$ cat src/rtl/despachante_terminais.sv
// Ticket dispatcher: issues numbered tickets into a counted queue
// and calls them in order to whichever enabled terminal is free.
module despachante_terminais #(
  parameter int W_SENHA  = 8,
  parameter int W_FILA   = 4,
  parameter int MAX_FILA = 15
) (
  input  logic               CLK,
  input  logic               RST,
  input  logic               TERMINAL1,
  input  logic               TERMINAL2,
  input  logic               NOVA_SENHA,
  input  logic               FIM1,
  input  logic               FIM2,
  output logic               EMITIU,
  output logic               REJEITADA,
  output logic [W_SENHA-1:0] SENHA_EMITIDA,
  output logic               CHAMA1,
  output logic               CHAMA2,
  output logic [W_SENHA-1:0] SENHA_CHAMADA,
  output logic               OCUPADO1,
  output logic               OCUPADO2,
  output logic [W_FILA-1:0]  FILA,
  output logic               FILA_VAZIA,
  output logic               FILA_CHEIA
);

  typedef enum logic [1:0] {
    DESLIGADO = 2'd0,
    LIVRE     = 2'd1,
    ATENDENDO = 2'd2
  } estado_t;

  localparam logic [W_FILA-1:0] L_MAX = W_FILA'(MAX_FILA);

  estado_t r_est1, r_est2;
  estado_t w_prox1, w_prox2;

  logic [W_SENHA-1:0] r_prox_emit;
  logic [W_SENHA-1:0] r_prox_chama;
  logic [W_SENHA-1:0] r_senha_emitida;
  logic [W_SENHA-1:0] r_senha_chamada;
  logic [W_FILA-1:0]  r_fila;
  logic               r_emitiu;
  logic               r_rejeitada;
  logic               r_chama1;
  logic               r_chama2;
  logic               r_rr;

  logic w_cheia;
  logic w_vazia;
  logic w_emite;
  logic w_rejeita;
  logic w_eleg1;
  logic w_eleg2;
  logic w_ganha1;
  logic w_ganha2;
  logic w_chama;

  // Issue/refuse and dispatch decisions from registered state
  always_comb begin
    w_cheia   = (r_fila == L_MAX);
    w_vazia   = (r_fila == '0);
    w_emite   = NOVA_SENHA && !w_cheia;
    w_rejeita = NOVA_SENHA && w_cheia;
    w_eleg1   = (r_est1 == LIVRE) && TERMINAL1 && !w_vazia;
    w_eleg2   = (r_est2 == LIVRE) && TERMINAL2 && !w_vazia;
    w_ganha1  = w_eleg1 && (!w_eleg2 || !r_rr);
    w_ganha2  = w_eleg2 && (!w_eleg1 || r_rr);
    w_chama   = w_ganha1 || w_ganha2;
  end

  // Terminal next-state; disabling a free terminal beats calling it
  always_comb begin
    w_prox1 = r_est1;
    w_prox2 = r_est2;
    unique case (r_est1)
      DESLIGADO: if (TERMINAL1) w_prox1 = LIVRE;
      LIVRE: begin
        if (!TERMINAL1)    w_prox1 = DESLIGADO;
        else if (w_ganha1) w_prox1 = ATENDENDO;
      end
      ATENDENDO: begin
        if (FIM1) w_prox1 = TERMINAL1 ? LIVRE : DESLIGADO;
      end
      default: w_prox1 = DESLIGADO;
    endcase
    unique case (r_est2)
      DESLIGADO: if (TERMINAL2) w_prox2 = LIVRE;
      LIVRE: begin
        if (!TERMINAL2)    w_prox2 = DESLIGADO;
        else if (w_ganha2) w_prox2 = ATENDENDO;
      end
      ATENDENDO: begin
        if (FIM2) w_prox2 = TERMINAL2 ? LIVRE : DESLIGADO;
      end
      default: w_prox2 = DESLIGADO;
    endcase
  end

  // Terminal state registers
  always_ff @(posedge CLK) begin
    if (RST) begin
      r_est1 <= DESLIGADO;
      r_est2 <= DESLIGADO;
    end else begin
      r_est1 <= w_prox1;
      r_est2 <= w_prox2;
    end
  end

  // Ticket counters, queue occupancy, pulses and round-robin pointer
  always_ff @(posedge CLK) begin
    if (RST) begin
      r_prox_emit     <= '0;
      r_prox_chama    <= '0;
      r_senha_emitida <= '0;
      r_senha_chamada <= '0;
      r_fila          <= '0;
      r_emitiu        <= 1'b0;
      r_rejeitada     <= 1'b0;
      r_chama1        <= 1'b0;
      r_chama2        <= 1'b0;
      r_rr            <= 1'b0;
    end else begin
      r_emitiu    <= w_emite;
      r_rejeitada <= w_rejeita;
      r_chama1    <= w_ganha1;
      r_chama2    <= w_ganha2;
      if (w_emite) begin
        r_senha_emitida <= r_prox_emit;
        r_prox_emit     <= r_prox_emit + W_SENHA'(1);
      end
      if (w_chama) begin
        r_senha_chamada <= r_prox_chama;
        r_prox_chama    <= r_prox_chama + W_SENHA'(1);
      end
      if (w_ganha1)      r_rr <= 1'b1;
      else if (w_ganha2) r_rr <= 1'b0;
      if (w_emite && !w_chama)      r_fila <= r_fila + W_FILA'(1);
      else if (!w_emite && w_chama) r_fila <= r_fila - W_FILA'(1);
    end
  end

  assign EMITIU        = r_emitiu;
  assign REJEITADA     = r_rejeitada;
  assign SENHA_EMITIDA = r_senha_emitida;
  assign CHAMA1        = r_chama1;
  assign CHAMA2        = r_chama2;
  assign SENHA_CHAMADA = r_senha_chamada;
  assign OCUPADO1      = (r_est1 == ATENDENDO);
  assign OCUPADO2      = (r_est2 == ATENDENDO);
  assign FILA          = r_fila;
  assign FILA_VAZIA    = w_vazia;
  assign FILA_CHEIA    = w_cheia;

endmodule

$ cat config.mk
export PLATFORM = ihp-sg13g2
export DESIGN_NAME = despachante_terminais
export DESIGN_NICKNAME = d
export VERILOG_FILES = /design/src/rtl/despachante_terminais.sv
export SDC_FILE = /design/constraint.sdc
export NUM_CORES = 1
export LEC_CHECK = 0
export ABC_CLOCK_PERIOD_IN_PS = 1860
export BUFFER_PORTS_ARGS = -buffer_cell sg13g2_buf_4
export CAP_MARGIN = 25
export CELL_PAD_IN_SITES_DETAIL_PLACEMENT = 1
export CELL_PAD_IN_SITES_GLOBAL_PLACEMENT = 1
export CORE_UTILIZATION = 49
export CTS_CLUSTER_DIAMETER = 40
export DETAILED_ROUTE_END_ITERATION = 6
export GPL_TIMING_DRIVEN = 0
export PLACE_DENSITY = 0.9
export SYNTH_ARGS = -nofsm -noshare
export SYNTH_HDL_FRONTEND = slang
export SYNTH_SLANG_ARGS = --single-unit
$ cat constraint.sdc
create_clock -name CLK -period 1.86 [get_ports CLK]
set_input_delay 0.279 -clock CLK [delete_from_list [all_inputs] [get_ports CLK]]
set_output_delay 0.279 -clock CLK [all_outputs]
set_load 0.05 [all_outputs]
; ---- Word-level counts from Yosys, hierarchy flattened
; Cells that the tools add are included.
; Widths: inputs -> output; s select.
[word_totals]
elab_cells = 70
out_inout_bits = 28
input_bits = 7
reg_bits = 45
[classes]
n_reduce_logical = 27
n_eq_ne = 11
muxes = 16
n_addsub = 4
[ops]
columns = cell, n
row1 = $add 8x1->8 const B, 2
row2 = $mux 2, 8
row3 = $pmux 2 s3, 2
row4 = $logic_and 1x1->1, 10
row5 = $mux 4, 2
row6 = $ne 2x2->1 const B, 4
row7 = $logic_not 1->1, 7
row8 = $ne 3x3->1 const B, 2
row9 = $reduce_and 3->1, 2
row10 = $add 4x1->4 const B, 1
row11 = $eq 2x1->1 const B, 2
row12 = $eq 2x2->1 const B, 2
row13 = $eq 4x4->1 const B, 1
row14 = $logic_not 2->1, 2
row15 = $logic_not 4->1, 1
row16 = $mux 1, 4
row17 = $reduce_bool 2->1, 2
row18 = $sub 4x1->4 const B, 1
row19 = $logic_or 1x1->1, 3

; ---- Longest topological paths before layout
; Gate-level depths: netlist (run 1).
[depth]
depth_word = 10
mapped_depth = 7

; ---- Worst setup path after synthesis (run 1)
; No wires, ideal clock.
[synth_path]
path_type = reg2reg
startpoint = reg r_fila[0], in the netlist FILA[0]
endpoint = reg r_senha_chamada[1], in the netlist SENHA_CHAMADA[1]
setup_ns = 0.126
required_ns = 1.734
path_buffers = 2
setup_slack_ns = 0.394
arrival_time_ns = 1.339
stages_incl_launch_ff = 8
path_cell_list = dfrbpq_1 -> or4_1 -> inv_1 -> a21o_1 -> buf_1 -> buf_2 -> nand2_1 -> a21oi_1
[synth_via]
elab_chain_len = 7
elab_cells_between_ends = 11
cone_classes = reduce/logical (11)
[synth_rtl]
columns = item, line_no
row1 = "start, declared", 43  ; logic [W_FILA-1:0] r_fila;
row2 = "start signal, assigned", 140  ; if (w_emite && !w_chama) r_fila <= r_fila + W_FILA'(1);
row3 = "start signal, assigned", 141  ; else if (!w_emite && w_chama) r_fila <= r_fila - W_FILA'(1);
row4 = $logic_not 4->1 (*), 63  ; w_vazia = (r_fila == '0);
row5 = via FILA_VAZIA, 24  ; output logic FILA_VAZIA,
row6 = $logic_not 1->1 (*), "66, 67"
row7 = "$logic_and 1x1->1, on equally long branches", "67, 66"
row8 = "$logic_not 1->1, on equally long branches", "68, 69"
row9 = "$logic_or 1x1->1, on equally long branches", "68, 69"
row10 = "$logic_and 1x1->1, on equally long branches", "68, 69"
row11 = $logic_or 1x1->1 (*), 70  ; w_chama = w_ganha1 || w_ganha2;
row12 = "end signal, assigned", 135  ; r_senha_chamada <= r_prox_chama;
row13 = "end, declared", 42  ; logic [W_SENHA-1:0] r_senha_chamada;
; Mark *: on every way through the listed nets, which the timed path passes. The rest lies on a longest branch.
; A chain may end at the register's enable or synchronous reset.

; ---- Worst setup path after layout (run 1)
[layout_path]
startpoint = reg r_fila[0], in the netlist FILA[0]
endpoint = reg r_senha_chamada[1], in the netlist SENHA_CHAMADA[1]
[layout_via]
elab_chain_len = 7
elab_cells_between_ends = 11
cone_classes = reduce/logical (11)
[layout_rtl]
columns = item, line_no
row1 = $logic_not 4->1 (*), 63
row2 = $logic_not 1->1 (*), "66, 67"
row3 = "$logic_and 1x1->1, on equally long branches", "67, 66"
row4 = "$logic_not 1->1, on equally long branches", "68, 69"
row5 = "$logic_or 1x1->1, on equally long branches", "68, 69"
row6 = "$logic_and 1x1->1, on equally long branches", "68, 69"
row7 = $logic_or 1x1->1 (*), 70
; Every way passes the cells marked *; elsewhere a longest branch is shown, timed or not.

==> run summary, run 1 <==
Row Count: 23
Yosys top cell area share: 0.5609
Pwr Density: 383.1 nW/um^2
IO Port Bufs: 34
Register area share after synthesis: 0.5609
Area leader, netlist: dfrbpq_1
Crit-path most repeated cell: buf_1
Wl on Metal2: 4.445 mm
Largest net degree at the start of global routing: 9
Post-CTS Resized: 0
Max-cap violations: 0
Post-DP Area: 4844 um^2
Worst hold path class: input pin to register
Yosys reg bits: 45
Net count reported at finish: 341
Antenna violations before repair: 0
Endpoints failing hold: 0
Post-CTS Setup Inserts: 0
ANT nets after route: 0
Kind of critical path: register to register
Setup violations, final: 0
Critical Path RT: 1.97 ns
Via count: 1863
Critical Path AT: 1.80 ns
Worst-case hold slack: 0.1931 ns
Core area: 7762 um^2
All-Layer GR Usage: 0.07594
Slowest cell on the critical path: or4_1
P&R area growth vs syn: 27.01%
Outcome: finished, final reports clean
Leakage power: 159.1 nW
Sum of negative setup slack: 0 ns
Max clock buf depth: 2
Fmax: 591.0 MHz
DR WL Metal4: 245 um
Dpl ws: 0.1898 ns
Post-route setup slack: 0.1680 ns
Routed WL: 8.011 mm
Wire length of the first global-routing pass: 12.99 mm
Avg WL per Cell: 23.91 um
Yosys warning total: 1
DR top layer: Metal4
Mapped Area: 3930 um^2
Slew Limit Fails: 0
Count of different cell masters after synthesis: 30
Syn Inst Count: 231
Max-fanout violation count: 0
Latest clock arrival within the worst-skew pair: 0.24 ns
CTS clk-pin slew, worst paths: 0.05 ns
CP max FO: 8
Post-DP HPWL: 6.190 mm
Remaining DRCs: 0
Inserted Diodes: 0
Grt ovf: 0
Fillers: 544
Routed wl Metal3: 3.319 mm
RSZ-0062 raised after global routing: false
Worst-margin pin slew: 0.3779 ns
Design area: 4991 um^2
Fraction of layout cells with a size suffix above 1: 0.1433
Final setup skew: 0.005508 ns
Vias in the first global route: 1956
Drt first-iter violations: 84
Period minus WS final: 1.692 ns
CP max stage delay: 0.28 ns
Peak VDD IR: 2962 uV
Routability congestion estimate from global placement: 0.4683
Clock sinks: 45
Die W: 124.6 um
Family with the most delay on the worst path: buffers and inverters
Worst path cell trace: buf_1, or4_1, inv_1, a21o_1, buf_1, buf_2, buf_1, nand2_1, a21oi_1
Top post-synthesis cells by area: dfrbpq_1 56%, a21oi_1 6.9%, nand2_1 6.3%
Syn_area_per_cell: 17.01 um^2
# Taps: 0
CTS buffer count: 9
Startpoint types: register
Height of the chip: 124.6 um
Pre-Repair DR Iteration Count: 4
CTS tree: built
# hold bufs at CTS: 0
Final core utilization: 0.6431
Slew headroom: 0.8493
Tcrit/Tclk final: 0.9097
I/O pins: 35
Max H-tree Level: 3
Clock Tree Root: buf_4
DIE AREA: 15510 um^2
CP endpoint kind: register
Buf/Inv on CP: 5
Vias per inst: 5.561
Initial core utilization: 0.5063
-- cells in the final DEF (no fill, tap or decap), types with 5 or more instances in the layout --
cell	synthesis	final
buf_4	2	45
nor2_1	20	20
a21oi_1	30	30
buf_1	8	22
nand4_1	7	7
mux2_1	5	5
nand2_1	34	34
inv_1	12	15
nor3_1	5	5
tiehi	1	45
or3_1	6	6
nor2b_1	8	8
xnor2_1	5	5
dfrbpq_1	45	45
nand3_1	7	7
o21ai_1	11	11
-- worst register-to-register path, stage by stage, from the launching register on --
cell and delay, ns:
dfrbpq_1 0.22, buf_1 0.16, or4_1 0.28, inv_1 0.15, a21o_1 0.11, buf_1 0.13
buf_2 0.12, buf_1 0.20, nand2_1 0.10, a21oi_1 0.09
-- logic make-up after synthesis --
| logic type | Yosys count | share of synthesized area |
|---|---|---|
| AND/OR/NAND/NOR | 100 | 0.2216 |
| AO/OA/AOI/OAI | 49 | 0.1219 |
| flip-flops | 45 | 0.5609 |
| buffers and inverters | 23 | 0.04109 |
| XOR/XNOR | 8 | 0.02955 |
| multiplexers | 5 | 0.02308 |
| other | 1 | 0.001847 |
-- Yosys cell counts --
cell type / count
a21oi_1: 30
buf_1: 8
o21ai_1: 11
nand3_1: 7
a22oi_1: 1
nor2_1: 20
and3_1: 1
or2_2: 1
mux2_1: 5
a21oi_2: 1
or4_1: 1
or2_1: 1
nor2b_1: 8
a221oi_1: 3
or3_1: 6
buf_4: 2
a21o_1: 3
xnor2_1: 5
nand2_1: 34
nand2b_1: 2
dfrbpq_1: 45
nor3_1: 5
nand4_1: 7
tiehi: 1
and2_1: 3
inv_1: 12
and4_1: 1
xor2_1: 3
nand3b_1: 3
buf_2: 1
-- per-stage QoR --
step,power (mW),cells
6_report,1.912,335
5_1_grt,1.977,335
4_1_cts,1.920,335
3_5_place_dp,1.526,323
3_3_place_gp,1.511,309
2_1_floorplan,1.463,275
-- flip-flops by register name, summed over array words and instances (netlist names) --
| name | flops |
|---|---|
| r_est2 | 2 |
| r_prox_chama | 8 |
| r_rr | 1 |
| SENHA_EMITIDA | 8 |
| EMITIU | 1 |
| CHAMA2 | 1 |
| REJEITADA | 1 |
| r_prox_emit | 8 |
| FILA | 4 |
| CHAMA1 | 1 |
| r_est1 | 2 |
| SENHA_CHAMADA | 8 |
-- per-layer routing --
metal	GRT usage	up-vias
Metal1	-	983
Metal2	0.2074	843
Metal3	0.1092	37
Metal4	0	0
Metal5	0	-
-- final cells by class --
class / count / area [um^2] / area share
flip-flops and latches: 45 / 2205 / 0.4417
multi-input cells: 162 / 1557 / 0.3119
repair buffers: 48 / 595.1 / 0.1192
tie cells: 45 / 326.6 / 0.06543
clock buffers: 9 / 130.6 / 0.02617
plain buffers: 11 / 96.16 / 0.01927
inverters: 12 / 65.32 / 0.01309
clock inverters: 3 / 16.33 / 0.003272
-- worst paths after layout --
| check | start | endpoint | slack [ns] | cells past startpoint |
|---|---|---|---|---|
| hold / removal | TERMINAL2 | r_est2[0] | 0.19 | 3 |
| setup reg to reg | FILA[0] | SENHA_CHAMADA[1] | 0.17 | 9 |
| hold reg to reg | SENHA_CHAMADA[5] | SENHA_CHAMADA[5] | 0.31 | 2 |
| setup / recovery | FILA[0] | SENHA_CHAMADA[1] | 0.17 | 9 |
-- where the power goes --
| part | switching [mW] | total (mW) | internal [mW] |
|---|---|---|---|
| Clock | 0.218 | 0.400 | 0.183 |
| Sequential | 0.0125 | 1.34 | 1.33 |
| Combinational | 0.110 | 0.168 | 0.0579 |
| Total | 0.340 | 1.91 | 1.57 |
No activity file was read; power rests on OpenSTA's default activity.
==> inputs of run 2 (changes only) <==
--- a/config.mk
+++ b/config.mk
@@ -7,14 +7,16 @@
 export LEC_CHECK = 0
 export ABC_CLOCK_PERIOD_IN_PS = 1860
 export BUFFER_PORTS_ARGS = -buffer_cell sg13g2_buf_4
-export CAP_MARGIN = 25
+export CAP_MARGIN = 20
 export CELL_PAD_IN_SITES_DETAIL_PLACEMENT = 1
 export CELL_PAD_IN_SITES_GLOBAL_PLACEMENT = 1
 export CORE_UTILIZATION = 49
 export CTS_CLUSTER_DIAMETER = 40
+export CTS_CLUSTER_SIZE = 7
 export DETAILED_ROUTE_END_ITERATION = 6
 export GPL_TIMING_DRIVEN = 0
 export PLACE_DENSITY = 0.9
+export SETUP_SLACK_MARGIN = 0.2
 export SYNTH_ARGS = -nofsm -noshare
 export SYNTH_HDL_FRONTEND = slang
 export SYNTH_SLANG_ARGS = --single-unit
==> run 2 against run 1 <==
Effect of this change:
- design area grew 0.51%
- register-to-register slack gained 0.17 ns
- utilization grew 0.33 points
- cell count grew 0.60%
- critical path type unchanged
==> run summary, run 2 (same netlist as run 1, synthesis figures left out) <==
CTS clk-pin slew, worst paths: 0.05 ns (about the same)
Post-DP Area: 4844 um^2 (unchanged)
# hold bufs at CTS: 0 (unchanged)
Tot Pwr: 1.913 mW (about the same)
Wire length of the first global-routing pass: 12.99 mm (unchanged)
P&R area growth vs syn: 27.65%
Switch share: 0.1775 (-0.0004756)
Most frequent cells in the layout: 45 x dfrbpq_1, 45 x tiehi, 45 x buf_4
Tcrit/Tclk final: 0.8160 (-0.09370)
Worst r2r path cells: 9 (unchanged)
Worst R2R End: SENHA_CHAMADA[1]
Die W: 124.6 um (unchanged)
Pwr Density: 381.4 nW/um^2 (-0.46%)
Sum of negative setup slack: 0 ns (unchanged)
Post-DP HPWL: 6.190 mm (unchanged)
Worst-case hold slack: 0.1952 ns (+0.002097 ns)
Reg-to-reg slack, setup: 0.34 ns (+0.17 ns)
Dpl ws: 0.1898 ns (unchanged)
Peak VDD IR: 2961 uV (about the same)
Routability congestion estimate from global placement: 0.4683 (unchanged)
Fraction of layout cells with a size suffix above 1: 0.1602 (+0.01695)
FF-to-FF Start: FILA[0]
Largest net degree at the start of global routing: 9 (unchanged)
Inserted Diodes: 0 (unchanged)
Avg WL per Cell: 23.94 um (+0.13%)
Vias per inst: 5.522 (-0.70%)
Part of the power in registers: 0.702 (about the same)
Worst hold path class: input pin to register
Critical Path AT: 1.62 ns (-0.18 ns)
CTS tree: built
CTS buffer count: 9 (unchanged)
DIE AREA: 15510 um^2 (unchanged)
Slew Limit Fails: 0 (unchanged)
Startpoint types: register
Clock power share: 0.209 (about the same)
Clock sinks: 45 (unchanged)
All-Layer GR Usage: 0.07594 (unchanged)
Row Count: 23 (unchanged)
Post-route setup slack: 0.3423 ns (+0.1743 ns)
Net count reported at finish: 343 (+0.59%)
Max clock buf depth: 2 (unchanged)
I/O pins: 35 (unchanged)
Endpoints failing hold: 0 (unchanged)
Fillers: 540 (-0.74%)
ANT nets after route: 0 (unchanged)
Leakage power: 158.2 nW (-0.59%)
Clock Tree Root: buf_4
Antenna violations before repair: 0 (unchanged)
Outcome: finished, final reports clean
Pre-Repair DR Iteration Count: 4 (unchanged)
Final setup skew: 0.005750 ns (+0.0002420 ns)
Core area: 7762 um^2 (unchanged)
Fmax: 658.9 MHz (+11%)
Vias in the first global route: 1956 (unchanged)
Slew headroom: 0.8481 (-0.001186)
Net Sw Power: 0.3395 mW (-0.22%)
# Taps: 0 (unchanged)
Max-cap violations: 0 (unchanged)
Design area: 5017 um^2 (+0.51%)
RSZ-0062 raised after global routing: false
Worst-margin pin slew: 0.3808 ns (+0.002976 ns)
Drt first-iter violations: 83 (-1.2%)
Int Pwr: 1.574 mW (+0.11%)
Hold Path Sink: r_est2[0]
Kind of critical path: register to register
Max-fanout violation count: 0 (unchanged)
Latest clock arrival within the worst-skew pair: 0.24 ns (about the same)
CP max FO: 8 (unchanged)
Grt ovf: 0 (unchanged)
Remaining DRCs: 0 (unchanged)
Period minus WS final: 1.518 ns (-0.1743 ns)
Hold depth: 3 (unchanged)
Critical Path RT: 1.96 ns (about the same)
CP endpoint kind: register
Initial core utilization: 0.5063 (unchanged)
Max H-tree Level: 3 (unchanged)
Routed WL: 8.069 mm (+0.72%)
IO Port Bufs: 34 (unchanged)
Height of the chip: 124.6 um (unchanged)
Logic pwr share: 0.089 (about the same)
Setup violations, final: 0 (unchanged)
Min-delay src: TERMINAL2
Via count: 1861 (-0.11%)
## run 2: cell count changes in the layout (fill, tap and decap cells not counted), sizes merged
cell | before | now
buf | 68 | 70
## run 2: worst max path at each step
stage	start	to	cells past startpoint
floorplan	FILA[0]	SENHA_CHAMADA[1]	7
finish	FILA[0]	SENHA_CHAMADA[1]	9
detailed placement	TERMINAL1	r_prox_chama[7]	7
CTS	FILA[0]	FILA_CHEIA	6
global placement	TERMINAL1	r_prox_chama[7]	6
global route	FILA[0]	SENHA_CHAMADA[0]	9
## run 2: per-stage QoR
stage | std cells | utilization
floorplan | 275 | -
detailed placement | 323 | 0.6241
CTS | 335 | 0.6433
finish | 337 | 0.6463
global placement | 309 | 0.6110
global route | 337 | 0.6463
## run 2: critical path, stage by stage, from the launching register on
cell	delay (ns)
dfrbpq_1	0.21
buf_2	0.13
or4_1	0.28
inv_2	0.10
a21o_1	0.09
buf_1	0.13
buf_2	0.12
buf_2	0.14
nand2_1	0.08
a21oi_1	0.08
## run 2: layer usage
layer / wire length [um] / track usage
Metal3: 3339 / 0.1092
Metal2: 4576 / 0.2074
Metal5: 0 / 0
Metal4: 153 / 0
## run 2: power groups by stage
stage                     clock, mW  sequential, mW  combinational, mW
final                         0.399            1.34              0.170
after global routing          0.448            1.34              0.187
after CTS                     0.410            1.34              0.167
after detailed placement          0            1.36              0.164
after global placement            0            1.36              0.147
after floorplan                   0            1.38             0.0862
## run 2: timing repair
action	CTS	global route
endpoints found under the setup margin	8	18
gates cloned	0	0
gates resized for setup	1	4
pin swaps	0	1
setup buffers	0	2
## run 2: area by class of cell
| type | instances | area [um^2] | share of cell area |
|---|---|---|---|
| Sequential cell | 45 | 2205 | 0.4394 |
| Multi-Input combinational cell | 162 | 1557 | 0.3103 |
| Timing Repair Buffer | 50 | 618.7 | 0.1233 |
| Tie cell | 45 | 326.6 | 0.06510 |
| Clock buffer | 9 | 130.6 | 0.02604 |
| Buffer | 11 | 96.16 | 0.01917 |
| Inverter | 12 | 67.13 | 0.01338 |
| Clock inverter | 3 | 16.33 | 0.003255 |
==> inputs of run 3 (changes only) <==
--- a/config.mk
+++ b/config.mk
@@ -5,17 +5,17 @@
 export SDC_FILE = /design/constraint.sdc
 export NUM_CORES = 1
 export LEC_CHECK = 0
-export ABC_CLOCK_PERIOD_IN_PS = 1860
+export ABC_CLOCK_PERIOD_IN_PS = 1500
 export BUFFER_PORTS_ARGS = -buffer_cell sg13g2_buf_4
 export CAP_MARGIN = 20
 export CELL_PAD_IN_SITES_DETAIL_PLACEMENT = 1
 export CELL_PAD_IN_SITES_GLOBAL_PLACEMENT = 1
-export CORE_UTILIZATION = 49
+export CORE_UTILIZATION = 45
 export CTS_CLUSTER_DIAMETER = 40
 export CTS_CLUSTER_SIZE = 7
 export DETAILED_ROUTE_END_ITERATION = 6
 export GPL_TIMING_DRIVEN = 0
-export PLACE_DENSITY = 0.9
+export PLACE_DENSITY = 0.84
 export SETUP_SLACK_MARGIN = 0.2
 export SYNTH_ARGS = -nofsm -noshare
 export SYNTH_HDL_FRONTEND = slang
==> constraint.sdc (replaced) <==
create_clock -name CLK -period 1.5 [get_ports CLK]
set_input_delay 0.225 -clock CLK [delete_from_list [all_inputs] [get_ports CLK]]
set_output_delay 0.225 -clock CLK [all_outputs]
set_load 0.05 [all_outputs]
==> run 3 against run 2 <==
Effect of this change:
- clock power rose by 38%
- sequential share of layout area fell by 1.7 points
- largest power group unchanged
- power rose by 28%
- routed wire length rose by 2.3%
- combinational power rose by 40%
- worst setup slack got worse by 0.065 ns
- critical path type unchanged
==> run summary, run 3 (same netlist as run 1, synthesis figures left out) <==
Max-cap violations: 0 (unchanged)
Dpl ws: -0.1072 ns (-0.2970 ns)
Wire length of the first global-routing pass: 12.84 mm (-1.1%)
CTS buffer count: 9 (unchanged)
Remaining DRCs: 0 (unchanged)
Max clock buf depth: 2 (unchanged)
Pre-Repair DR Iteration Count: 4 (unchanged)
Initial core utilization: 0.4652 (-0.04111)
ANT nets after route: 0 (unchanged)
Startpoint types: register
Kind of critical path: register to register
Latest clock arrival within the worst-skew pair: 0.24 ns (about the same)
Slew Limit Fails: 0 (unchanged)
Max H-tree Level: 3 (unchanged)
Core area: 8448 um^2 (+8.8%)
Post-DP HPWL: 6.066 mm (-2.0%)
Leakage power: 188.0 nW (+19%)
Worst path cell trace: buf_8, or4_1, inv_4, a21o_1, buf_4, buf_2, buf_8, nand2_1, a21oi_1
Net count reported at finish: 353 (+2.9%)
Die W: 128.5 um (+3.1%)
Routability congestion estimate from global placement: 0.4674 (-0.19%)
Worst path depth: 9 (unchanged)
All-Layer GR Usage: 0.07185 (-0.004091)
Post-route setup slack: 0.2777 ns (-0.06466 ns)
Avg WL per Cell: 23.52 um (-1.8%)
Height of the chip: 128.5 um (+3.1%)
# Taps: 0 (unchanged)
Vias per inst: 5.379 (-2.6%)
Sum of negative setup slack: 0 ns (unchanged)
Post-DP Area: 4855 um^2 (+0.22%)
Worst-case hold slack: 0.1374 ns (-0.05782 ns)
Grt ovf: 0 (unchanged)
CP max FO: 8 (unchanged)
Tcrit/Tclk final: 0.8149 (-0.001064)
Critical Path AT: 1.33 ns (-0.29 ns)
Most frequent cells in the layout: 49 x buf_4, 45 x tiehi, 38 x dfrbpq_1
IO Port Bufs: 34 (unchanged)
Vias in the first global route: 1943 (-0.66%)
Final core utilization: 0.6209 (-0.02541)
P&R area growth vs syn: 33.47%
Setup violations, final: 0 (unchanged)
RSZ-0062 raised after global routing: false
CTS tree: built
Worst-margin pin slew: 0.2504 ns (-0.1304 ns)
Worst r2r path cells: 9 (unchanged)
Peak VDD IR: 9442 uV (+220%)
Fraction of layout cells with a size suffix above 1: 0.2051 (+0.04489)
Inserted Diodes: 0 (unchanged)
CP endpoint kind: register
Endpoints failing hold: 0 (unchanged)
Non-Filler Instances: 351 (+4.2%)
Pwr Density: 468.4 nW/um^2 (+23%)
DIE AREA: 16500 um^2 (+6.4%)
Drt first-iter violations: 90 (+8.4%)
Slew headroom: 0.9001 (+0.05201)
Fmax: 818.1 MHz (+24%)
Row Count: 24 (+4.3%)
Buf/Inv on CP: 5 (unchanged)
Period minus WS final: 1.222 ns (-0.2953 ns)
Clock sinks: 45 (unchanged)
I/O pins: 35 (unchanged)
Critical Path RT: 1.61 ns (-0.35 ns)
Worst hold path class: input pin to register
Family with the most delay on the worst path: buffers and inverters
Commonest non-fill, non-tap cell in the layout: buf_4
Largest net degree at the start of global routing: 9 (unchanged)
Clock Tree Root: buf_4
Antenna violations before repair: 0 (unchanged)
CTS clk-pin slew, worst paths: 0.05 ns (about the same)
Slowest cell on the critical path: or4_1
Final setup skew: 0.006991 ns (+0.001241 ns)
Design area: 5245 um^2 (+4.6%)
Crit-path most repeated cell: buf_8
Hold depth: 3 (unchanged)
Placed cells: 323 (unchanged)
Via count: 1888 (+1.5%)
Tot Pwr: 2.457 mW (+28%)
Outcome: finished, final reports clean
CP max stage delay: 0.24 ns (-0.04 ns)
Routed WL: 8.256 mm (+2.3%)
Max-fanout violation count: 0 (unchanged)
## run 3: layout make-up
cell class              instances  area [um^2]
fillers                       585         3202
flip-flops and latches         45         2217
multi-input cells             162         1573
repair buffers                 60        774.7
tie cells                      45        326.6
clock buffers                  13        159.7
plain buffers                  11        105.2
inverters                      12        72.58
clock inverters                 3        16.33
## run 3: power by group
group / switching (mW) / internal (mW)
Sequential: 0.0155 / 1.65
Clock: 0.294 / 0.257
Combinational: 0.144 / 0.0934
## run 3: worst paths after layout
| check | to | slack, ns | startpoint |
|---|---|---|---|
| max reg2reg | SENHA_CHAMADA[5] | 0.28 | FILA[0] |
| min reg2reg | SENHA_EMITIDA[1] | 0.30 | SENHA_EMITIDA[1] |
| min | r_est2[0] | 0.14 | TERMINAL2 |
| max | SENHA_CHAMADA[5] | 0.28 | FILA[0] |
## run 3: routing by layer
metal,wire [um],track usage,up-vias
Metal1,-,-,1014
Metal2,4782,0.1925,846
Metal3,3344,0.1042,28
Metal4,128,0.001443,0
Metal5,0,0,-
## run 3: tightest hold or removal path: stages
cell    delay [ns]
buf_4         0.06
inv_1         0.03
nor3_1        0.03
## run 3: timing repair
item | 4_1_cts | 5_1_grt
gates resized for setup | 10 | 18
hold buffers | 0 | 0
setup buffers | 5 | 7
pin swaps | 3 | 5
setup endpoints to repair | 31 | 25
